[src/rtl/twiddle_server.sv]
// FFT twiddle server: k -> (cos, -sin) from a quarter-wave ROM via quadrant symmetry.
// Response registered ROM_LAT+2 edges after accept; one request in flight, held until rsp_ready.
module twiddle_server #(
  parameter int ROM_LAT = 2,
  parameter int DW      = 16,
  parameter int LOG2_N  = 12
) (
  input  logic                 clk,
  input  logic                 rst_n,
  input  logic                 req_valid,
  output logic                 req_ready,
  input  logic [LOG2_N-1:0]    req_k,
  output logic                 rsp_valid,
  input  logic                 rsp_ready,
  output logic signed [DW-1:0] rsp_re,
  output logic signed [DW-1:0] rsp_im,
  output logic [LOG2_N-2:0]    rom_ad,
  output logic                 rom_ce,
  output logic                 rom_oce,
  output logic                 rom_reset,
  input  logic [DW-1:0]        rom_dout
);

  localparam int AW = LOG2_N - 1;
  localparam int QW = LOG2_N - 2;
  localparam int CW = (ROM_LAT > 1) ? $clog2(ROM_LAT) : 1;
  localparam logic [AW-1:0] Q_AD = AW'(1 << QW);

  typedef enum logic [2:0] {IDLE, RD_A, RD_B, WAIT, OUT} state_t;

  state_t               state;
  state_t               state_nxt;
  logic [1:0]           q_r;
  logic [QW-1:0]        r_r;
  logic [DW-1:0]        ta_r;
  logic [CW-1:0]        cnt;
  logic signed [DW-1:0] ta_s;
  logic signed [DW-1:0] tb_s;
  logic signed [DW-1:0] re_nxt;
  logic signed [DW-1:0] im_nxt;

  assign rom_ce    = 1'b1;
  assign rom_oce   = 1'b1;
  assign rom_reset = ~rst_n;

  always_ff @(posedge clk or negedge rst_n) begin
    if (!rst_n) state <= IDLE;
    else        state <= state_nxt;
  end

  always_comb begin
    state_nxt = state;
    case (state)
      IDLE:    if (req_valid) state_nxt = RD_A;
      RD_A:    state_nxt = RD_B;
      RD_B:    if (cnt == '0) state_nxt = WAIT;
      WAIT:    state_nxt = OUT;
      OUT:     if (rsp_ready) state_nxt = IDLE;
      default: state_nxt = IDLE;
    endcase
  end

  // TB arrives straight off the ROM in WAIT; TA was parked in ta_r one edge earlier.
  always_comb begin
    ta_s   = ta_r;
    tb_s   = rom_dout;
    re_nxt = ta_s;
    im_nxt = -tb_s;
    case (q_r)
      2'd0: begin re_nxt = ta_s;  im_nxt = -tb_s; end
      2'd1: begin re_nxt = -tb_s; im_nxt = -ta_s; end
      2'd2: begin re_nxt = -ta_s; im_nxt = tb_s;  end
      2'd3: begin re_nxt = tb_s;  im_nxt = ta_s;  end
      default: ;
    endcase
  end

  always_ff @(posedge clk or negedge rst_n) begin
    if (!rst_n) begin
      req_ready <= 1'b1;
      rsp_valid <= 1'b0;
      rsp_re    <= '0;
      rsp_im    <= '0;
      rom_ad    <= '0;
      q_r       <= '0;
      r_r       <= '0;
      ta_r      <= '0;
      cnt       <= '0;
    end else begin
      case (state)
        IDLE: begin
          if (req_valid) begin
            q_r       <= req_k[LOG2_N-1 -: 2];
            r_r       <= req_k[QW-1:0];
            rom_ad    <= {1'b0, req_k[QW-1:0]};
            req_ready <= 1'b0;
          end
        end
        RD_A: begin
          rom_ad <= Q_AD - {1'b0, r_r};
          cnt    <= CW'(ROM_LAT - 1);
        end
        RD_B: begin
          if (cnt == '0) ta_r <= rom_dout;
          else           cnt  <= cnt - 1'b1;
        end
        WAIT: begin
          rsp_re    <= re_nxt;
          rsp_im    <= im_nxt;
          rsp_valid <= 1'b1;
        end
        OUT: begin
          if (rsp_ready) begin
            rsp_valid <= 1'b0;
            req_ready <= 1'b1;
          end
        end
        default: ;
      endcase
    end
  end

endmodule

[config.mk]
export PLATFORM = asap7
export DESIGN_NAME = twiddle_server
export DESIGN_NICKNAME = d
export VERILOG_FILES = /design/src/rtl/twiddle_server.sv
export SDC_FILE = /design/constraint.sdc
export NUM_CORES = 1
export LEC_CHECK = 0
export BUFFER_PORTS_ARGS = -buffer_cell BUFx2_ASAP7_75t_R
export CAP_MARGIN = 20
export CORE_MARGIN = 1
export CORE_UTILIZATION = 43
export CORNER = WC
export CTS_CLUSTER_SIZE = 30
export DETAILED_ROUTE_END_ITERATION = 8
export PLACE_DENSITY_LB_ADDON = 0.3
export SLEW_MARGIN = 20
export SYNTH_ARGS = -nofsm -noshare
export SYNTH_HDL_FRONTEND = slang
export SYNTH_SLANG_ARGS = --single-unit
[constraint.sdc]
# times in ps, capacitances in fF
create_clock -name clk -period 470 [get_ports clk]
set_clock_uncertainty 10 [all_clocks]
set_input_delay 23.5 -clock clk [delete_from_list [all_inputs] [get_ports clk]]
set_output_delay 23.5 -clock clk [all_outputs]
set_load 3 [all_outputs]
==> flow_metrics.env, run 1 <==
export IMPL_status="complete, no violations"
export IMPL_grt_pass1_vias=5611
export IMPL_drc_errors=0
export IMPL_gp_routability_congestion=0.573
export IMPL_timing_fmax_mhz=2280
export IMPL_cts_hold_buf=76
export IMPL_r2r_end="rsp_re[12]$_DFFE_PN0P_"
export IMPL_seq_area_frac_synth_pct=39.1
export IMPL_syn_avg_cell_area_um2=0.134
export IMPL_fin_cells=895
export IMPL_grt_max_degree=36
export IMPL_fp_dieArea_um2=230
export IMPL_io_pins=80
export IMPL_p_seq_share_pct=28.2
export IMPL_synthArstFlopShare_pct=100
export IMPL_hold_viol=0
export IMPL_rows=48
export IMPL_nNetsFinal=827
export IMPL_drv_cap=0
export IMPL_cts_max_level=3
export IMPL_power_leakage_nw=865
export IMPL_netlist_area_um2=74.7
export IMPL_endpoint="rsp_re[12]$_DFFE_PN0P_"
export IMPL_fp_dieW_um=15.2
export IMPL_grt_usage_pct=9.09
export IMPL_post_drt_wl_per_cell_um=1.91
export IMPL_drv_slew=0
export IMPL_postRouteAntennaNets=0
export IMPL_maxSlewHeadroom_pct=38.3
export IMPL_ys_seq_elements=77
export IMPL_switching_share_pct=41.2
export IMPL_cts_sinks=77
export IMPL_wl_m2_um=644
export IMPL_layout_common_cells="BUFx2 (183), TIEHIx1 (79), DFFASRHQNx1 (77), AO21x1 (71), INVx1 (70)"
export IMPL_crit_path_end_kind="register"
export IMPL_cts_buffers=9
export IMPL_placed_cell_area_um2=86.2
export IMPL_dr_pass1_iters=4
export IMPL_stdcell_area_um2=93.4
export IMPL_utilization_pct=54.9
export IMPL_ys_flop_type="DFFASRHQNx1"
export IMPL_area_growth_pct=25.0
export IMPL_startpoint="ta_r[4]$_DFFE_PN0P_"
export IMPL_setup_tns_ps=0
export IMPL_vias=6081
export IMPL_path_max_fanout=14
export IMPL_totalWireLength_mm=1.71
export IMPL_post_place_cells=803
export IMPL_reg2reg_slack_ps=31
export IMPL_cts_tree="built"
export IMPL_numPortBuffers=77
export IMPL_fillers=891
export IMPL_drive_above_1_share_pct=40.9
export IMPL_setup_violations=0
export IMPL_core_area_um2=170
export IMPL_grt_overflow=0
export IMPL_startpoint_type="register"
export IMPL_finalCritPeriodShare_pct=93.4
export IMPL_tightest_slew_ps=197
export IMPL_avgViaCountPerCell=6.79
export IMPL_grt_pass1_wl_mm=2.72
export IMPL_worstSkewPairLatency_ps=95
export IMPL_ys_warn_count=1
export IMPL_r2r_start="ta_r[4]$_DFFE_PN0P_"
export IMPL_p_sw_w=0.000454
export IMPL_pwr_density_cell_nw_per_um2=11800
export IMPL_m4_length_um=148
export IMPL_worstPathRequired_ps=522
export IMPL_syn_inst=557
export IMPL_p_comb_share_pct=63.5
export IMPL_m3WireLength_um=868
export IMPL_diodes=0
export IMPL_criticalPathCategory="register to register"
export IMPL_ff2ff_path_depth=5
export IMPL_initial_core_util_pct=43.9
export IMPL_ctsLongestPathBuffers=2
export IMPL_cts_root_buf="BUFx4"
export IMPL_period_needed_ps=439
export IMPL_irDropWorstVdd_v=0.00311
export IMPL_cts_setup_buffers=0
export IMPL_initialDrtViolationCount=157
export IMPL_rsz0062_at_grt="no"
export IMPL_final_common_cell="BUFx2"
export IMPL_p_int_w=0.000646
export IMPL_die_h_um=15.2
export IMPL_crit_arrival_ps=491
export IMPL_p_clk_share_pct=8.3
export IMPL_hp_class="primary input to register"
export IMPL_ctsResizeCount=0
export IMPL_synth_cell_types=37
export IMPL_place_detailed_hpwl_mm=1.22
export IMPL_clk_pin_slew_worst_paths_ps=36
metal layers:
metal  share of wire (%)  global-route usage, %  up-vias
M2                    38                   20.7     3338
M7                     0                      0        -
M1                     -                      -     2300
M4                   8.7                   2.57       63
M6                     0                      0        0
M3                    51                   18.8      380
M5                   2.6                   2.10        0
power groups by stage:
stage                     logic [W]  registers, W  clock network (W)
after floorplan            0.000548      0.000313                  0
after global placement     0.000666      0.000314                  0
after detailed placement   0.000672      0.000315                  0
after CTS                  0.000696      0.000311          0.0000927
after global routing       0.000730      0.000316          0.0000984
final                      0.000699      0.000311          0.0000913
critical path: stages (launching register included):
cell         delay (ps)
DFFASRHQNx1          96
AND5x2               94
AND5x1               75
XNOR2x2              60
OA211x2              51
AOI22x1              21
worst min path at each step:
stage          cells past startpoint                    end         from  slack, ps
2_1_floorplan                      0  req_ready$_DFFE_PN1P_        rst_n        -29
3_3_place_gp                       1   ta_r[15]$_DFFE_PN0P_        rst_n         42
3_5_place_dp                       1   ta_r[15]$_DFFE_PN0P_        rst_n         41
4_1_cts                            4  rom_ad[8]$_DFFE_PN0P_     req_k[8]        0.6
5_1_grt                            4    ta_r[9]$_DFFE_PN0P_  rom_dout[9]          3
6_report                           5  req_ready$_DFFE_PN1P_    req_valid          9
Yosys cell counts, types with 2 or more instances:
cell type | instances | area, um2
OA211x2 | 13 | 1.52
AOI21x1 | 4 | 0.467
XOR2x2 | 12 | 1.92
OA222x2 | 2 | 0.350
OAI21x1 | 10 | 1.17
XNOR2x2 | 18 | 2.89
AND5x1 | 2 | 0.233
OR2x2 | 8 | 0.700
OR4x1 | 4 | 0.408
AO222x2 | 3 | 0.525
NAND2x1 | 26 | 2.27
AOI211x1 | 5 | 0.875
AO221x1 | 6 | 0.875
AO21x1 | 71 | 6.21
AO22x1 | 13 | 1.71
INVx1 | 70 | 3.06
OA21x2 | 33 | 3.37
BUFx2 | 39 | 2.84
NOR3x1 | 2 | 0.321
AND2x2 | 19 | 1.66
AND3x1 | 20 | 1.75
OA22x2 | 8 | 1.17
BUFx6f | 2 | 0.292
OR3x1 | 19 | 1.66
NOR2x1 | 41 | 3.59
AOI22x1 | 9 | 1.31
DFFASRHQNx1 | 77 | 29.2
AND4x1 | 12 | 1.22
sequential cells by signal (all words and copies together), names as in the netlist:
name	flops
state	3
req_ready	1
rsp_re	16
ta_r	16
cnt	1
q_r	2
rom_ad	11
r_r	10
rsp_valid	1
rsp_im	16
area by class of cell:
type | instances | area, um2 | share of cell area (%)
Clock inverter | 5 | 0.437 | 0.468
Sequential cell | 77 | 29.2 | 31.3
Tap cell | 96 | 2.80 | 3.00
Multi-Input combinational cell | 366 | 39.1 | 41.9
Clock buffer | 10 | 1.09 | 1.17
Timing Repair Buffer | 192 | 14.2 | 15.3
Inverter | 70 | 3.06 | 3.28
Tie cell | 79 | 3.46 | 3.70
cells by family after synthesis:
logic type,count (synthesis),share of synthesized area [%]
flops,77,39.1
xor+xnor,30,6.44
other cells,1,0.0585
compound gates,178,26.3
simple gates,158,19.6
buf+inv,113,8.57
metrics by stage:
step	power (W)	setup WS [ps]	hold WS (ps)
2_1_floorplan	0.000861	21.4	-29.3
3_3_place_gp	0.000980	38.9	42.2
3_5_place_dp	0.000987	35.9	41.5
4_1_cts	0.00110	31.9	0.584
5_1_grt	0.00114	22.6	3.00
6_report	0.00110	31.1	8.93
Note: power is estimated with default switching activity, not from simulation.
==> inputs of run 2 (changes only) <==
--- a/config.mk
+++ b/config.mk
@@ -12,6 +12,7 @@
 export CORNER = WC
 export CTS_CLUSTER_SIZE = 30
 export DETAILED_ROUTE_END_ITERATION = 8
+export HOLD_SLACK_MARGIN = 12.0
 export PLACE_DENSITY_LB_ADDON = 0.3
 export SLEW_MARGIN = 20
 export SYNTH_ARGS = -nofsm -noshare
==> run 2 against run 1 <==
Against the previous run: via count increased by 0.51%; first-iteration DRC count increased by 6.4%; power is 0.60% higher; die area stayed put; register-to-register slack barely moved; critical endpoint unchanged; sequential share of layout area down 0.22 points; utilization grew 0.39 points; setup slack better by 0.42 ps; critical path depth did not move; flip-flop and latch count stayed put; global-route usage about the same; final cell count up 1.0%.
==> flow_metrics.env, run 2 (synthesis results as in run 1) <==
export IMPL_die_h_um=15.2
export IMPL_tightest_slew_ps=197
export IMPL_cp_buffers_inverters=0
export IMPL_cts_buffers=9
export IMPL_max_stage_delay_ps=95
export IMPL_status="complete, no violations"
export IMPL_power_leakage_nw=876
export IMPL_post_drt_wl_per_cell_um=1.89
export IMPL_area_growth_pct=25.8
export IMPL_cts_tree="built"
export IMPL_irDropWorstVdd_v=0.00311
export IMPL_p_comb_share_pct=63.7
export IMPL_pwr_density_cell_nw_per_um2=11800
export IMPL_postRouteAntennaNets=0
export IMPL_fp_dieW_um=15.2
export IMPL_hold_viol=0
export IMPL_crit_chain="AND5x2 > AND5x1 > XNOR2x2 > OA211x2 > AOI22x1"
export IMPL_setup_violations=0
export IMPL_biggestRegsByFlops="rsp_im x16, rsp_re x16, ta_r x16"
export IMPL_vias=6112
export IMPL_drv_slew=0
export IMPL_totalWireLength_mm=1.71
export IMPL_rows=48
export IMPL_final_common_cell="BUFx2"
export IMPL_initial_core_util_pct=43.9
export IMPL_io_pins=80
export IMPL_cts_sinks=77
export IMPL_place_detailed_hpwl_mm=1.22
export IMPL_post_place_cells=803
export IMPL_rsz0062_at_grt="no"
export IMPL_crit_family="simple AND/OR/NAND/NOR gates"
export IMPL_startpoint_type="register"
export IMPL_avgViaCountPerCell=6.76
export IMPL_switching_share_pct=41.1
export IMPL_crit_path_end_kind="register"
export IMPL_diodes=0
export IMPL_cts_max_level=3
export IMPL_crit_arrival_ps=491
export IMPL_maxSlewHeadroom_pct=38.6
export IMPL_grt_pass1_vias=5656
export IMPL_p_clk_share_pct=8.3
export IMPL_numPortBuffers=77
export IMPL_dr_pass1_iters=4
export IMPL_grt_overflow=0
export IMPL_layout_common_cells="BUFx2 (192), TIEHIx1 (79), DFFASRHQNx1 (77), AO21x1 (71), INVx1 (70)"
export IMPL_grt_usage_pct=9.13
export IMPL_grt_max_degree=36
export IMPL_period_needed_ps=438
export IMPL_drc_errors=0
export IMPL_p_seq_share_pct=28.0
export IMPL_grt_pass1_wl_mm=2.73
export IMPL_p_int_w=0.000652
export IMPL_ctsLongestPathBuffers=2
export IMPL_nNetsFinal=836
export IMPL_drv_cap=0
export IMPL_fp_dieArea_um2=230
export IMPL_drive_above_1_share_pct=41.6
export IMPL_setup_tns_ps=0
export IMPL_clk_pin_slew_worst_paths_ps=36
export IMPL_hp_class="primary input to register"
export IMPL_worstPathRequired_ps=522
export IMPL_criticalPathCategory="register to register"
export IMPL_path_max_fanout=14
export IMPL_p_sw_w=0.000455
export IMPL_cts_root_buf="BUFx4"
export IMPL_initialDrtViolationCount=167
export IMPL_holdWs_ps=16.4
export IMPL_gp_routability_congestion=0.573
export IMPL_core_area_um2=170
export IMPL_fin_cells=904
export IMPL_timing_fmax_mhz=2280
export IMPL_crit_path_top_delay_cell="DFFASRHQNx1"
export IMPL_worstSkewPairLatency_ps=95
export IMPL_finalCritPeriodShare_pct=93.3
==> run 2: final cells by class <==
type	count	area, um2
fillers	899	76.0
clock buffers	10	1.09
multi-input cells	366	39.1
inverters	70	3.06
well taps	96	2.80
tie cells	79	3.46
repair buffers	201	14.9
flip-flops and latches	77	29.2
clock inverters	5	0.437
==> run 2: path summary, 6_finish.rpt <==
check                                 startpoint                      to  slack [ps]  depth (start not counted)
setup / recovery             ta_r[3]$_DFFE_PN0P_  rsp_re[12]$_DFFE_PN0P_          32                          5
hold reg to reg            rsp_re[9]$_DFFE_PN0P_   rsp_re[9]$_DFFE_PN0P_          73                          1
min in group asynchronous                  rst_n   rom_ad[2]$_DFFE_PN0P_          23                          4
hold / removal                      rom_dout[11]    ta_r[11]$_DFFE_PN0P_          16                          4
setup reg to reg             ta_r[3]$_DFFE_PN0P_  rsp_re[12]$_DFFE_PN0P_          32                          5
max in group asynchronous                  rst_n   req_ready$_DFFE_PN1P_         316                          4
==> run 2: tightest hold or removal path, delay by kind of cell <==
family | cells | cell delay, ps
buffers and inverters | 3 | 92
AOI/OAI and AO/OA | 1 | 31
==> run 2: metal layers <==
layer / vias up / global-route usage, % / share of wire [%] / wire [um]
M1: 2318 / - / - / -
M2: 3363 / 20.8 / 37 / 639
M3: 366 / 18.9 / 51 / 869
M4: 65 / 2.52 / 8.9 / 151
M5: 0 / 2.10 / 2.8 / 47
M6: 0 / 0 / 0 / 0
M7: - / 0 / 0 / 0
==> run 2: stage by stage <==
stage               worst slack, ps  utilization (%)  cell area [um2]  power (W)
global placement               38.9             50.7             86.2   0.000980
global route                   22.6             55.3             94.0    0.00115
detailed placement             35.9             50.7             86.2   0.000987
CTS                            31.9             55.1             93.7    0.00111
finish                         31.5             55.3             94.0    0.00111
floorplan                      21.4                -             78.1   0.000861
==> run 2: power groups by stage <==
stage	registers, W	clock network (W)	logic (W)
6_report	0.000311	0.0000915	0.000706
3_3_place_gp	0.000314	0	0.000666
3_5_place_dp	0.000315	0	0.000672
2_1_floorplan	0.000313	0	0.000548
4_1_cts	0.000311	0.0000927	0.000703
5_1_grt	0.000316	0.0000984	0.000737
==> run 2: what timing repair did <==
action	4_1_cts	5_1_grt
hold buffers	82	4
setup buffers	0	0
hold endpoints to repair	79	4
gates resized for setup	0	0
